This design was run with modified .lib files in place of the original ASAP7 PDK's. Gate delays, capacitances and power were changed (see the excerpt below), so these are not the results of the original ASAP7. The PDK's .lef, .gds and wire RC files are unchanged.

===== src/rtl/lcd_read_ctrl.sv =====
// HD44780-style LCD read-cycle engine: drives RS/RW/E through a read bus cycle,
// samples DB[7:0], optionally re-polls the busy flag. Option: LCD_READ_CTRL_TIMEOUT_EN.
module lcd_read_ctrl #(
   parameter int unsigned SETUP_CYCLES    = 1,
   parameter int unsigned E_HIGH_CYCLES   = 2,
   parameter int unsigned HOLD_CYCLES     = 1,
   parameter int unsigned POLL_GAP_CYCLES = 4,
   parameter logic [15:0] TIMEOUT_POLLS   = 16'd3125
) (
   input  logic       clk,
   input  logic       reset,
   input  logic       start,
   input  logic       rs_in,
   input  logic       poll,
   input  logic [7:0] lcd_db_in,
   output logic       busy,
   output logic       done,
   output logic [7:0] rd_data,
   output logic       timeout,
   output logic       lcd_rs,
   output logic       lcd_rw,
   output logic       lcd_e
);

   typedef enum logic [2:0] {
      ST_IDLE  = 3'd0,
      ST_SETUP = 3'd1,
      ST_EHI   = 3'd2,
      ST_HOLD  = 3'd3,
      ST_GAP   = 3'd4,
      ST_DONE  = 3'd5
   } state_t;

   // Down-counter load values: a state lasts (load + 1) cycles.
   localparam logic [7:0] SETUP_LOAD = 8'(SETUP_CYCLES - 1);
   localparam logic [7:0] EHI_LOAD   = 8'(E_HIGH_CYCLES - 1);
   localparam logic [7:0] HOLD_LOAD  = 8'(HOLD_CYCLES - 1);
   localparam logic [7:0] GAP_LOAD   = 8'(POLL_GAP_CYCLES - 1);

   state_t      state_r, state_s;
   logic [7:0]  cnt_r, cnt_s;
   logic        rs_r, rs_s;
   logic        poll_r, poll_s;
   logic        accept_s;
   logic        sample_s;
   logic        timeout_s;
   logic [7:0]  rd_data_r;
   logic        busy_r, done_r, lcd_rs_r, lcd_rw_r, lcd_e_r;
   logic        busy_s, done_s, lcd_rs_s, lcd_rw_s, lcd_e_s;

`ifdef LCD_READ_CTRL_TIMEOUT_EN
   logic [15:0] poll_cnt_r;
   logic        timeout_r;
`endif

   // Next-state, counter and transaction-latch logic.
   always_comb begin
      state_s   = state_r;
      cnt_s     = cnt_r;
      rs_s      = rs_r;
      poll_s    = poll_r;
      accept_s  = 1'b0;
      sample_s  = 1'b0;
      timeout_s = 1'b0;
      case (state_r)
         ST_IDLE: begin
            if (start) begin
               accept_s = 1'b1;
               state_s  = ST_SETUP;
               cnt_s    = SETUP_LOAD;
               rs_s     = rs_in;
               poll_s   = poll & ~rs_in;
            end else begin
               state_s = ST_IDLE;
            end
         end
         ST_SETUP: begin
            if (cnt_r == 8'd0) begin
               state_s = ST_EHI;
               cnt_s   = EHI_LOAD;
            end else begin
               cnt_s = cnt_r - 8'd1;
            end
         end
         ST_EHI: begin
            if (cnt_r == 8'd0) begin
               sample_s = 1'b1;
               state_s  = ST_HOLD;
               cnt_s    = HOLD_LOAD;
            end else begin
               cnt_s = cnt_r - 8'd1;
            end
         end
         ST_HOLD: begin
            // rd_data_r already holds the byte sampled at the end of EHI.
            if (cnt_r != 8'd0) begin
               cnt_s = cnt_r - 8'd1;
            end else if (poll_r && rd_data_r[7]) begin
`ifdef LCD_READ_CTRL_TIMEOUT_EN
               if (poll_cnt_r >= TIMEOUT_POLLS) begin
                  state_s   = ST_DONE;
                  timeout_s = 1'b1;
               end else begin
                  state_s = ST_GAP;
                  cnt_s   = GAP_LOAD;
               end
`else
               state_s = ST_GAP;
               cnt_s   = GAP_LOAD;
`endif
            end else begin
               state_s = ST_DONE;
            end
         end
         ST_GAP: begin
            if (cnt_r == 8'd0) begin
               state_s = ST_SETUP;
               cnt_s   = SETUP_LOAD;
            end else begin
               cnt_s = cnt_r - 8'd1;
            end
         end
         ST_DONE: begin
            state_s = ST_IDLE;
         end
         default: begin
            state_s = ST_IDLE;
         end
      endcase
   end

   // Output decode from the next state so the pins come straight from flops.
   always_comb begin
      busy_s   = 1'b0;
      done_s   = 1'b0;
      lcd_rs_s = 1'b0;
      lcd_rw_s = 1'b0;
      lcd_e_s  = 1'b0;
      case (state_s)
         ST_SETUP, ST_EHI, ST_HOLD, ST_GAP: begin
            busy_s   = 1'b1;
            lcd_rs_s = rs_s;
            lcd_rw_s = 1'b1;
            lcd_e_s  = (state_s == ST_EHI);
         end
         ST_DONE: begin
            busy_s = 1'b1;
            done_s = 1'b1;
         end
         default: begin
            busy_s = 1'b0;
         end
      endcase
   end

   // State, latches and registered outputs.
   always_ff @(posedge clk) begin
      if (reset) begin
         state_r   <= ST_IDLE;
         cnt_r     <= 8'd0;
         rs_r      <= 1'b0;
         poll_r    <= 1'b0;
         rd_data_r <= 8'h00;
         busy_r    <= 1'b0;
         done_r    <= 1'b0;
         lcd_rs_r  <= 1'b0;
         lcd_rw_r  <= 1'b0;
         lcd_e_r   <= 1'b0;
      end else begin
         state_r  <= state_s;
         cnt_r    <= cnt_s;
         rs_r     <= rs_s;
         poll_r   <= poll_s;
         busy_r   <= busy_s;
         done_r   <= done_s;
         lcd_rs_r <= lcd_rs_s;
         lcd_rw_r <= lcd_rw_s;
         lcd_e_r  <= lcd_e_s;
         if (sample_s) begin
            rd_data_r <= lcd_db_in;
         end else begin
            rd_data_r <= rd_data_r;
         end
      end
   end

`ifdef LCD_READ_CTRL_TIMEOUT_EN
   // Busy-read counter and the timeout pulse that rides with done.
   always_ff @(posedge clk) begin
      if (reset) begin
         poll_cnt_r <= 16'd0;
         timeout_r  <= 1'b0;
      end else begin
         timeout_r <= timeout_s;
         if (accept_s) begin
            poll_cnt_r <= 16'd0;
         end else if (sample_s && poll_r && lcd_db_in[7]) begin
            poll_cnt_r <= poll_cnt_r + 16'd1;
         end else begin
            poll_cnt_r <= poll_cnt_r;
         end
      end
   end
   assign timeout = timeout_r;
`else
   assign timeout = timeout_s & accept_s;
`endif

   assign busy    = busy_r;
   assign done    = done_r;
   assign rd_data = rd_data_r;
   assign lcd_rs  = lcd_rs_r;
   assign lcd_rw  = lcd_rw_r;
   assign lcd_e   = lcd_e_r;

endmodule


===== config.mk =====
export PLATFORM = asap7
export DESIGN_NAME = lcd_read_ctrl
export DESIGN_NICKNAME = d
export VERILOG_FILES = /design/src/rtl/lcd_read_ctrl.sv
export SDC_FILE = /design/constraint.sdc
export NUM_CORES = 1
export LEC_CHECK = 0
export BUFFER_PORTS_ARGS = -buffer_cell BUFx2_ASAP7_75t_R
export CAP_MARGIN = 10
export CORE_MARGIN = 1.2
export CORE_UTILIZATION = 50
export CORNER = TC
export CTS_CLUSTER_SIZE = 40
export DETAILED_ROUTE_END_ITERATION = 12
export PLACE_DENSITY = 0.74
export SYNTH_ARGS = -nofsm -noshare
export SYNTH_HDL_FRONTEND = slang
export SYNTH_SLANG_ARGS = --single-unit
export TC_NLDM_LIB_FILES = /design/modified/asap7sc7p5t_AO_RVT_TT_nldm_211120.lib /design/modified/asap7sc7p5t_INVBUF_RVT_TT_nldm_220122.lib /design/modified/asap7sc7p5t_OA_RVT_TT_nldm_211120.lib /design/modified/asap7sc7p5t_SIMPLE_RVT_TT_nldm_211120.lib /design/modified/asap7sc7p5t_SEQ_RVT_TT_nldm_220123.lib

===== constraint.sdc =====
# times in ps, capacitances in fF
create_clock -name clk -period 500 [get_ports clk]
set_input_delay 75 -clock clk [delete_from_list [all_inputs] [get_ports clk]]
set_output_delay 75 -clock clk [all_outputs]
set_load 5 [all_outputs]

===== asap7_excerpts/config.mk =====
# From asap7/config.mk (excerpt)
# The design's config.mk overrides what is set with ?=.
export DONT_USE_CELLS          = *x1p*_ASAP7* *xp*_ASAP7*
export DONT_USE_CELLS          += SDF* ICG*
export PLACE_DENSITY ?= 0.60
export MIN_ROUTING_LAYER       ?= M2
export MIN_CLK_ROUTING_LAYER   ?= M4
export MAX_ROUTING_LAYER       ?= M7

===== asap7_excerpts/tech.lef =====
# From asap7/lef/asap7_tech_1x_201209.lef (excerpt)
LAYER M2
  TYPE ROUTING ;
  DIRECTION HORIZONTAL ;
  WIDTH 0.018 ;
  PITCH 0.045 0.036 ;
END M2
LAYER M3
  TYPE ROUTING ;
  DIRECTION VERTICAL ;
  PITCH 0.036 ;
  WIDTH 0.018 ;
END M3
LAYER M4
  TYPE ROUTING ;
  DIRECTION HORIZONTAL ;
  PITCH 0.048 ;
  WIDTH 0.024 ;
END M4
LAYER M5
  TYPE ROUTING ;
  DIRECTION VERTICAL ;
  PITCH 0.048 ;
  WIDTH 0.024 ;
END M5
LAYER M6
  TYPE ROUTING ;
  DIRECTION HORIZONTAL ;
  PITCH 0.064 ;
  WIDTH 0.032 ;
END M6
LAYER M7
  TYPE ROUTING ;
  DIRECTION VERTICAL ;
  PITCH 0.064 ;
  WIDTH 0.032 ;
  TYPE ROUTING ;
  DIRECTION VERTICAL ;
END M7
# From asap7/lef/asap7sc7p5t_28_R_1x_220121a.lef (excerpt)
SITE asap7sc7p5t
  CLASS CORE ;
  SIZE 0.054 BY 0.270 ;
END asap7sc7p5t

===== asap7_excerpts/setRC.tcl =====
# From asap7/setRC.tcl (excerpt)
# Resistance in kohm and capacitance in fF, per um of wire. Final timing uses extracted values instead.
set_layer_rc -layer M2 -resistance 4.62311E-02 -capacitance 1.84542E-01
set_layer_rc -layer M3 -resistance 3.63251E-02 -capacitance 1.53955E-01
set_layer_rc -layer M4 -resistance 2.03083E-02 -capacitance 1.89434E-01
set_layer_rc -layer M5 -resistance 1.93005E-02 -capacitance 1.71593E-01
set_layer_rc -layer M6 -resistance 1.18619E-02 -capacitance 1.76146E-01
set_layer_rc -layer M7 -resistance 1.25311E-02 -capacitance 1.47030E-01
set_wire_rc -signal -resistance 3.23151E-02 -capacitance 1.73323E-01
set_wire_rc -clock -resistance 5.13971E-02 -capacitance 1.44549E-01

===== asap7_excerpts/modified/cells.lib =====
/* Modified .lib (not the original ASAP7 values) */
/* An excerpt, not the whole library; the values are the modified ones that the flow read. It holds,
   for a selection of cell families, the type with the most total area after synthesis. Some cells
   of the worst setup path after synthesis are included. Delay tables are given for some arcs of
   that path, cut to the rows and columns near its slews and loads. The other tables are samples,
   cut to their first index points. All files have the units and conditions of the first. Other
   cells, attributes and tables are omitted. */
/* /design/modified/asap7sc7p5t_AO_RVT_TT_nldm_211120.lib (modified) */
library (asap7sc7p5t_AO_RVT_TT_nldm_211120) {
  delay_model : table_lookup;
  capacitive_load_unit (1,ff);
  leakage_power_unit : "1pW";
  time_unit : "1ps";
  voltage_unit : "1V";
  input_threshold_pct_fall : 50;
  input_threshold_pct_rise : 50;
  nom_voltage : 0.7;
  output_threshold_pct_fall : 50;
  output_threshold_pct_rise : 50;
  slew_lower_threshold_pct_fall : 10;
  slew_lower_threshold_pct_rise : 10;
  slew_upper_threshold_pct_fall : 90;
  slew_upper_threshold_pct_rise : 90;
  lu_table_template (delay_template_7x7_x1) {
    variable_1 : input_net_transition;
    variable_2 : total_output_net_capacitance;
  }
  cell (AO21x1_ASAP7_75t_R) {
    area : 0.08748;
    leakage_power () {
      value : 213.546;
    }
    pin (Y) {
      direction : output;
      function : "(A1 * A2) + (B)";
    }
    pin (A1) {
      direction : input;
      capacitance : 0.556025;
    }
    pin (A2) {
      direction : input;
      capacitance : 0.57002;
    }
    pin (B) {
      direction : input;
      capacitance : 0.570737;
    }
  }
  cell (AOI21x1_ASAP7_75t_R) {
    area : 0.11664;
    pin (Y) {
      direction : output;
      function : "(!A1 * !B) + (!A2 * !B)";
      timing () {
        related_pin : "A1";
        timing_sense : negative_unate;
        timing_type : combinational;
        cell_rise (delay_template_7x7_x1) {
          index_1 ("10, 20");
          index_2 ("0.36, 0.72, 1.44");
          values ( \
            "8.91054, 10.3425, 13.1371", \
            "10.6712, 12.395, 15.5005" \
          );
        }
      }
    }
    pin (A1) {
      direction : input;
      capacitance : 1.11252;
    }
    pin (A2) {
      direction : input;
      capacitance : 0.963289;
    }
    pin (B) {
      direction : input;
      capacitance : 1.13437;
    }
  }
}
/* /design/modified/asap7sc7p5t_INVBUF_RVT_TT_nldm_220122.lib (modified) */
library (asap7sc7p5t_INVBUF_RVT_TT_nldm_211120) {
  lu_table_template (delay_template_7x7_x1) {
    variable_1 : input_net_transition;
    variable_2 : total_output_net_capacitance;
  }
  cell (BUFx2_ASAP7_75t_R) {
    area : 0.0729;
    leakage_power () {
      value : 226.467;
    }
    pin (Y) {
      direction : output;
      function : "A";
    }
    pin (A) {
      direction : input;
      capacitance : 0.36331;
    }
  }
  cell (BUFx6f_ASAP7_75t_R) {
    area : 0.1458;
    pin (Y) {
      direction : output;
      function : "A";
      timing () {
        related_pin : "A";
        timing_sense : positive_unate;
        timing_type : combinational;
        cell_fall (delay_template_7x7_x1) {
          index_1 ("5, 10, 20, 40");
          index_2 ("5.76, 11.52");
          values ( \
            "11.0436, 13.3371", \
            "12.1611, 14.4592", \
            "14.3221, 16.6205", \
            "18.0574, 20.4356" \
          );
        }
      }
    }
    pin (A) {
      direction : input;
      capacitance : 0.817952;
    }
  }
  cell (INVx1_ASAP7_75t_R) {
    area : 0.04374;
    leakage_power () {
      value : 99.2481;
    }
    pin (Y) {
      direction : output;
      function : "!A";
      timing () {
        related_pin : "A";
        timing_sense : negative_unate;
        timing_type : combinational;
        cell_rise (delay_template_7x7_x1) {
          index_1 ("5, 10, 20");
          index_2 ("0.72, 1.44, 2.88");
          values ( \
            "4.42058, 6.2984, 9.96832", \
            "5.56759, 7.43418, 11.0803", \
            "7.41965, 9.7719, 13.5453" \
          );
        }
      }
    }
    pin (A) {
      direction : input;
      capacitance : 0.52074;
    }
  }
}
/* /design/modified/asap7sc7p5t_OA_RVT_TT_nldm_211120.lib (modified) */
library (asap7sc7p5t_OA_RVT_TT_nldm_211120) {
  lu_table_template (delay_template_7x7_x1) {
    variable_1 : input_net_transition;
    variable_2 : total_output_net_capacitance;
  }
  power_lut_template (power_template_7x7_x1) {
    variable_1 : input_transition_time;
    variable_2 : total_output_net_capacitance;
  }
  cell (OA211x2_ASAP7_75t_R) {
    area : 0.11664;
    leakage_power () {
      value : 218.655;
    }
    pin (Y) {
      direction : output;
      function : "(A1 * B * C) + (A2 * B * C)";
      timing () {
        related_pin : "A1";
        timing_sense : positive_unate;
        timing_type : combinational;
        cell_fall (delay_template_7x7_x1) {
          index_1 ("10, 20");
          index_2 ("1.44, 2.88");
          values ( \
            "23.6907, 26.5216", \
            "25.3773, 28.2233" \
          );
        }
      }
      internal_power () {
        related_pin : "C";
        when : "(!A1 * A2 * B)";
        rise_power (power_template_7x7_x1) {
          index_1 ("5, 10, 20");
          index_2 ("1.44, 2.88, 5.76");
          values ( \
            "0.142312, 0.146986, 0.152959", \
            "0.140821, 0.145601, 0.151984", \
            "0.13976, 0.144173, 0.150172" \
          );
        }
      }
    }
    pin (A1) {
      direction : input;
      capacitance : 0.409997;
    }
    pin (A2) {
      direction : input;
      capacitance : 0.434203;
    }
    pin (B) {
      direction : input;
      capacitance : 0.330802;
    }
    pin (C) {
      direction : input;
      capacitance : 0.339741;
    }
  }
}
/* /design/modified/asap7sc7p5t_SIMPLE_RVT_TT_nldm_211120.lib (modified) */
library (asap7sc7p5t_SIMPLE_RVT_TT_nldm_211120) {
  lu_table_template (delay_template_7x7_x1) {
    variable_1 : input_net_transition;
    variable_2 : total_output_net_capacitance;
  }
  power_lut_template (power_template_7x7_x1) {
    variable_1 : input_transition_time;
    variable_2 : total_output_net_capacitance;
  }
  cell (AND3x1_ASAP7_75t_R) {
    area : 0.08748;
    leakage_power () {
      value : 143.079;
    }
    pin (Y) {
      direction : output;
      function : "(A * B * C)";
    }
    pin (A) {
      direction : input;
      capacitance : 0.448214;
    }
    pin (B) {
      direction : input;
      capacitance : 0.420291;
    }
    pin (C) {
      direction : input;
      capacitance : 0.41974;
    }
  }
  cell (AND5x2_ASAP7_75t_R) {
    area : 0.2916;
    pin (Y) {
      direction : output;
      function : "(A * B * C * D * E)";
      timing () {
        related_pin : "A";
        timing_sense : positive_unate;
        timing_type : combinational;
        cell_rise (delay_template_7x7_x1) {
          index_1 ("20, 40");
          index_2 ("5.76, 11.52");
          values ( \
            "38.6555, 50.0708", \
            "43.1902, 54.6062" \
          );
        }
      }
    }
    pin (A) {
      direction : input;
      capacitance : 0.758035;
    }
    pin (B) {
      direction : input;
      capacitance : 0.721218;
    }
    pin (C) {
      direction : input;
      capacitance : 0.743142;
    }
    pin (D) {
      direction : input;
      capacitance : 0.72019;
    }
    pin (E) {
      direction : input;
      capacitance : 0.71055;
    }
  }
  cell (NAND2x1_ASAP7_75t_R) {
    area : 0.08748;
    leakage_power () {
      value : 127.73;
    }
    pin (Y) {
      direction : output;
      function : "(!A) + (!B)";
      internal_power () {
        related_pin : "B";
        rise_power (power_template_7x7_x1) {
          index_1 ("5, 10");
          index_2 ("0.72, 1.44");
          values ( \
            "0.250125, 0.260074", \
            "0.240284, 0.24808" \
          );
        }
      }
    }
    pin (A) {
      direction : input;
      capacitance : 0.70303;
    }
    pin (B) {
      direction : input;
      capacitance : 0.703135;
    }
  }
  cell (NAND2x2_ASAP7_75t_R) {
    area : 0.1458;
    pin (Y) {
      direction : output;
      function : "(!A) + (!B)";
      timing () {
        related_pin : "B";
        timing_sense : negative_unate;
        timing_type : combinational;
        cell_fall (delay_template_7x7_x1) {
          index_1 ("10, 20, 40");
          index_2 ("1.44, 2.88, 5.76, 11.52");
          values ( \
            "7.36933, 9.31759, 13.0671, 20.4348", \
            "9.22636, 11.8144, 15.9143, 23.2117", \
            "11.6072, 15.189, 20.7708, 29.3057" \
          );
        }
      }
    }
    pin (A) {
      direction : input;
      capacitance : 1.36466;
    }
    pin (B) {
      direction : input;
      capacitance : 1.44806;
    }
  }
  cell (NOR2x1_ASAP7_75t_R) {
    area : 0.08748;
    leakage_power () {
      value : 152.637;
    }
    pin (Y) {
      direction : output;
      function : "(!A * !B)";
      timing () {
        related_pin : "A";
        timing_sense : negative_unate;
        timing_type : combinational;
        cell_rise (delay_template_7x7_x1) {
          index_1 ("5, 10");
          index_2 ("0.72, 1.44");
          values ( \
            "7.59685, 9.89336", \
            "8.8276, 11.1422" \
          );
        }
      }
    }
    pin (A) {
      direction : input;
      capacitance : 0.821115;
    }
    pin (B) {
      direction : input;
      capacitance : 0.834088;
    }
  }
  cell (OR3x1_ASAP7_75t_R) {
    area : 0.08748;
    leakage_power () {
      value : 128.422;
    }
    pin (Y) {
      direction : output;
      function : "(A) + (B) + (C)";
      timing () {
        related_pin : "A";
        timing_sense : positive_unate;
        timing_type : combinational;
        cell_rise (delay_template_7x7_x1) {
          index_1 ("5, 10, 20");
          index_2 ("0.72, 1.44");
          values ( \
            "7.31759, 9.00075", \
            "8.23922, 9.9192", \
            "9.82047, 11.5045" \
          );
        }
      }
    }
    pin (A) {
      direction : input;
      capacitance : 0.514613;
    }
    pin (B) {
      direction : input;
      capacitance : 0.481164;
    }
    pin (C) {
      direction : input;
      capacitance : 0.481413;
    }
  }
  cell (TIELOx1_ASAP7_75t_R) {
    area : 0.04374;
    leakage_power () {
      value : 2.83106;
    }
    pin (L) {
      direction : output;
      function : "0";
    }
  }
  cell (XNOR2x2_ASAP7_75t_R) {
    area : 0.16038;
    leakage_power () {
      value : 274.383;
    }
    pin (Y) {
      direction : output;
      function : "(A * B) + (!A * !B)";
      timing () {
        related_pin : "A";
        timing_sense : positive_unate;
        timing_type : combinational;
        when : "B";
        cell_rise (delay_template_7x7_x1) {
          index_1 ("5, 10, 20");
          index_2 ("1.44, 2.88, 5.76");
          values ( \
            "20.78, 24.287, 30.3094", \
            "21.8756, 25.3821, 31.4058", \
            "24.009, 27.5038, 33.5051" \
          );
        }
      }
    }
    pin (A) {
      direction : input;
      capacitance : 0.87539;
    }
    pin (B) {
      direction : input;
      capacitance : 0.846313;
    }
  }
}
/* /design/modified/asap7sc7p5t_SEQ_RVT_TT_nldm_220123.lib (modified) */
library (asap7sc7p5t_SEQ_RVT_TT_nldm_220123) {
  lu_table_template (delay_template_7x7) {
    variable_1 : input_net_transition;
    variable_2 : total_output_net_capacitance;
  }
  power_lut_template (passive_power_template_7x1) {
    variable_1 : input_transition_time;
  }
  cell (DFFHQNx1_ASAP7_75t_R) {
    area : 0.2916;
    leakage_power () {
      value : 388.256;
    }
    pin (QN) {
      direction : output;
      function : "IQN";
      timing () {
        related_pin : "CLK";
        timing_sense : non_unate;
        timing_type : rising_edge;
        cell_rise (delay_template_7x7) {
          index_1 ("5, 10");
          index_2 ("2.88, 5.76");
          values ( \
            "50.7407, 62.0521", \
            "52.2136, 63.5236" \
          );
        }
      }
    }
    pin (CLK) {
      direction : input;
      capacitance : 0.313326;
      internal_power () {
        when : "(!D * !QN)";
        fall_power (passive_power_template_7x1) {
          index_1 ("5, 10");
          values ( \
            "0.522192, 0.519069" \
          );
        }
      }
    }
    pin (D) {
      direction : input;
      capacitance : 0.368823;
    }
    ff (IQN,IQNN) {
      clocked_on : "CLK";
      next_state : "!D";
    }
  }
}

# results with the modified .lib
# The excerpt's cells in the synthesized netlist
synth_cell_usage:
  columns: ["cell_type", "n", "area_um2"]
  rows:
  - ["DFFHQNx1", 26, 7.582]
  - ["NAND2x1", 16, 1.400]
  - ["OA211x2", 11, 1.283]
  - ["INVx1", 21, 0.919]
  - ["BUFx2", 11, 0.802]
  - ["AND3x1", 8, 0.700]
  - ["NOR2x1", 8, 0.700]
  - ["AO21x1", 6, 0.525]
  - ["OR3x1", 6, 0.525]
  - ["BUFx6f", 3, 0.437]
  - ["AOI21x1", 3, 0.350]
  - ["AND5x2", 1, 0.292]
  - ["XNOR2x2", 1, 0.160]
  - ["NAND2x2", 1, 0.146]
  - ["TIELOx1", 1, 0.044]
  - ["types not in the excerpt (14)", 32, 3.441]
  - ["total", 155, 19.304]

# Slew, load and delay along the worst setup path after synthesis
# No wires, ideal clock.
synth_launch:
  kind: "reg-to-reg"
  launch_clock_arrival_ps: 0.0
synth_arcs:
  columns: ["cell_type", "arc", "edge_in_out", "in_slew_ps", "fanout", "load_fF", "arc_delay_ps", "out_arrival_ps"]
  rows:
  - ["DFFHQNx1", "CLK to QN", "rise to rise", 0.0, 6, 3.51, 51.8, 51.8]
  - ["AND5x2", "A to Y", "rise to rise", 36.0, 4, 2.77, 36.4, 88.1]
  - ["NAND2x2", "B to Y", "rise to fall", 19.7, 8, 4.46, 14.0, 102.1]
  - ["OA211x2", "A1 to Y", "fall to fall", 17.4, 3, 2.55, 27.1, 129.2]
  - ["BUFx6f", "A to Y", "fall to fall", 14.0, 10, 6.49, 13.3, 142.5]
  - ["AO21x1", "A1 to Y", "fall to fall", 7.4, 1, 1.11, 20.7, 163.2]
  - ["AOI21x1", "A1 to Y", "fall to rise", 11.8, 1, 0.37, 9.3, 172.5]
synth_capture:
  arrival_time_ps: 172.5
  required_time_ps: 482.6
  path_slack_ps: 310.1

# results with the modified .lib
==> run summary <==
The number of diodes came out at 0. The number of buffers between clock root and the deepest sink is 2. The post-detailed-route via-to-cell ratio is 5.99. For this configuration, the core starts out at a cell density of 0.528.

The clock transition time at the flip-flop clock pins of the worst setup and hold paths came out at 22 ps. The global-route wire length before repair came out at 508 um. VDD sags by at most 4.09 mV.

The worst-case reg-to-reg path depth is 5. The initialized floorplan defines 22 standard-cell rows. The number of nets produced by synthesis came out at 168.

By instance count, the leading cell after synthesis is DFFHQNx1. The tightest min-delay check is of the register to register type. The logic gate share of total power is 0.590. After synthesis the cells add up to 19.3 sq um. Port buffering added 25 buffers.

The number of hold buffers added after cts is 0. The M3 wire length came out at 129 um. The number of gates resized after CTS was 0. In the synthesized netlist, the cells that appear most often are 26 x DFFHQNx1, 21 x INVx1, 16 x NAND2x1, 11 x BUFx2, 11 x OA211x2. The reg-to-reg endpoint is lcd_e.

For this run, the leading register cell type out of synthesis is DFFHQNx1. Entering global routing, the biggest net connects 21 pins. The arithmetic-cell share of the synthesized area counting full adders, half adders and majority gates is 0.

The number of buffers inserted to repair setup after CTS came out at 0. The final weighted congestion of routability-driven global placement is 0.479. The die is 8.61 um wide. By startpoint and endpoint, the worst setup path is classified as register to register. Summed over all instances, the cell type with the most area after synthesis is DFFHQNx1. Setup repair after global routing left no endpoint under its margin. Total power for the finished layout comes to approximately 0.32 mW. The number of nets in the layout is around 180. The number of failing setup endpoints in the final timing report came out at 0. The number of synthesis warnings is 1. The detailed-routing wirelength on M2 came out at roughly 120 um. The total number of H-tree levels came out at 1. The number of global-route vias before repair is 1,225. The xor-xnor portion of the synthesized cell area came out at 0.00831. The wire length on M4 is 26 um. The core footprint came out at 36.6 sq um. In the post-synthesis netlist, the biggest area contributors are DFFHQNx1 39%, NAND2x1 7.3%, OA211x2 6.6%. The worst hold path passes through 2 cells.

The critical-path maximum fanout is 17. The average footprint of a synthesized cell came out at 0.125 sq um. The switching portion of total power came out at 0.393.

The power density relative to cell area is 15,600 nW/um^2. The launch instance of the worst min-delay path is cnt_r[7]. The area share of the leading cell type in the synthesized netlist came out at 0.393.

In the routed design, unresolved DRC markers number 0. The arrival time at the worst endpoint is 237 ps. The first-pass iteration count of the detailed router is 2. The violation count after the first detailed-route iteration came out at 32.

Of the total synthesized cell area, the portion taken by AND, OR, NAND and NOR gates is 0.269. The required time of the critical path came out at 517 ps. The detail-routed net length per standard cell came out at 1.41 um. The number of synthesized register bits is 26. The remaining antenna violation count after routing came out at 0. The die covers 74.2 sq um. The number of vias in the routed layout came out at 1,239. The final-report hold violation count came out at 0. The worst setup skew after layout came out at 2.53 ps. The transition time at the pin with the least slew margin is 65.3 ps.

After legalization and detailed placement, the total HPWL measured about 220 um. The share of the Yosys chip area taken by registers is 0.393. For this run the aggregate overflow at the end of global routing stands at 0. The clock network fraction of total power is 0.070.

The fraction of registers with async set/reset came out at 0. Clock tree synthesis selected as its root buffer the cell BUFx2. The final routed wirelength across all metal layers came out at 291 um. The share of power burned in registers is 0.339. The category of the worst setup path capture point is a register. The compound-cell area share of the yosys netlist came out at 0.183.

The clock reaches the later pin of the worst-skew pair after 27 ps. The I/O pin count came out at 27. The peak clock frequency supported by timing is 4.55 GHz.

The register-to-register path setup slack came out at ~280 ps. The number of clock buffers added by TritonCTS is 3. The worst reg2reg path startpoint is cnt_r[0]. The total negative slack came out at 0 ps. The max-cap violation count came out at 0. The CTS tree is built.

The run finished with clean final reports. The total net switching power is 0.127 mW. The worst max-slew margin expressed relative to the limit is 0.796.

From synthesis to final layout, the design area changed by 7.85%. The number of clock sinks came out at 26. The standby leakage power came out at 27.9 nW.

The synthesized instance count came out at 155. Of the cells placed in the final design, the portion with a size suffix greater than 1 is 0.331. Across every metal layer, demand over resource in global routing totals 0.0512. The worst setup path is launched from a register. The final-report max-slew violation count was 0. The worst hold path terminates at cnt_r[7]. The post-route clock period utilization is 0.439. After synthesis, the largest family of logic cells by area is simple AND/OR/NAND/NOR gates.

The netlist uses 29 different library cells. The internal cell power came out at slightly below 0.2 mW. The vertical die dimension came out at 8.61 um. The time the final worst path needs with I/O delays and setup came out at 220 ps.
[worst max-delay path by stage]
stage	startpoint	endpoint	slack, ps
final	cnt_r[0]	lcd_e	280
after global routing	cnt_r[0]	lcd_e	271
after CTS	cnt_r[0]	lcd_e	281
after detailed placement	cnt_r[0]	lcd_e	281
after global placement	cnt_r[0]	lcd_e	285
after floorplan	cnt_r[5]	cnt_r[6]	310
[power groups by stage]
stage	combinational, mW	sequential (mW)	clock [mW]
2_1_floorplan	0.193	0.106	0
3_3_place_gp	0.190	0.112	0
3_5_place_dp	0.191	0.113	0
4_1_cts	0.192	0.110	0.0233
5_1_grt	0.201	0.112	0.0249
6_report	0.191	0.110	0.0227
[kinds of logic after synthesis]
family | Yosys count
xor gates and xnor gates | 1
and+or+nand+nor | 54
DFF | 26
other | 1
AOI/OAI and AO/OA | 31
buffers and inverters | 42
[through the flow]
stage | hold WS (ps) | cell area [sq um] | std cells | util | setup WS [ps]
3_3_place_gp | 49.1 | 20.5 | 203 | 0.561 | 285
4_1_cts | 49.1 | 20.8 | 207 | 0.569 | 281
2_1_floorplan | 46.4 | 19.3 | 155 | - | 310
5_1_grt | 51.2 | 20.8 | 207 | 0.569 | 271
3_5_place_dp | 49.0 | 20.5 | 203 | 0.561 | 281
6_report | 48.8 | 20.8 | 207 | 0.569 | 280
[final cells by class]
type | count | area [sq um]
clock buffers | 3 | 0.219
clock inverters | 1 | 0.0729
fillers | 186 | 15.7
inverters | 21 | 0.919
multi-input cells | 86 | 8.88
flip-flops and latches | 26 | 7.58
well taps | 44 | 1.28
tie cells | 1 | 0.0437
repair buffers | 25 | 1.82
[critical path, stage by stage, from the launching register on]
cell,delay [ps]
DFFHQNx1,61
AND3x2,29
NAND2x2,20
OR4x1,33
AND4x1,37
AND4x1,27
[flip-flops by register name (all words and copies together), names as in the netlist]
register / count
lcd_rw: 1
busy: 1
lcd_rs: 1
rs_r: 1
rd_data: 8
cnt_r: 8
state_r: 3
done: 1
lcd_e: 1
poll_r: 1
[routing by layer]
metal / GRT usage / part of all wire / up-vias
M1: - / - / 520
M2: 0.107 / 0.41 / 641
M3: 0.0969 / 0.44 / 62
M4: 0.0261 / 0.089 / 16
M5: 0.0210 / 0.052 / 0
M6: 0 / 0 / 0
M7: 0 / 0 / -
[layout by cell type (no fill, tap or decap), types with 2 or more instances in the layout]
master and count:
AND3x1 8, NOR2x1 8, DFFHQNx1 26, INVx1 21, OA21x2 2, OR4x1 2
AO32x1 2, AOI21x1 3, AND3x2 2, NAND2x1 16, AND4x1 5, AND2x2 3
AO21x1 6, OR3x1 6, OAI21x1 4, BUFx2 28, OA211x2 11
Note: power is estimated with default switching activity, not from simulation.
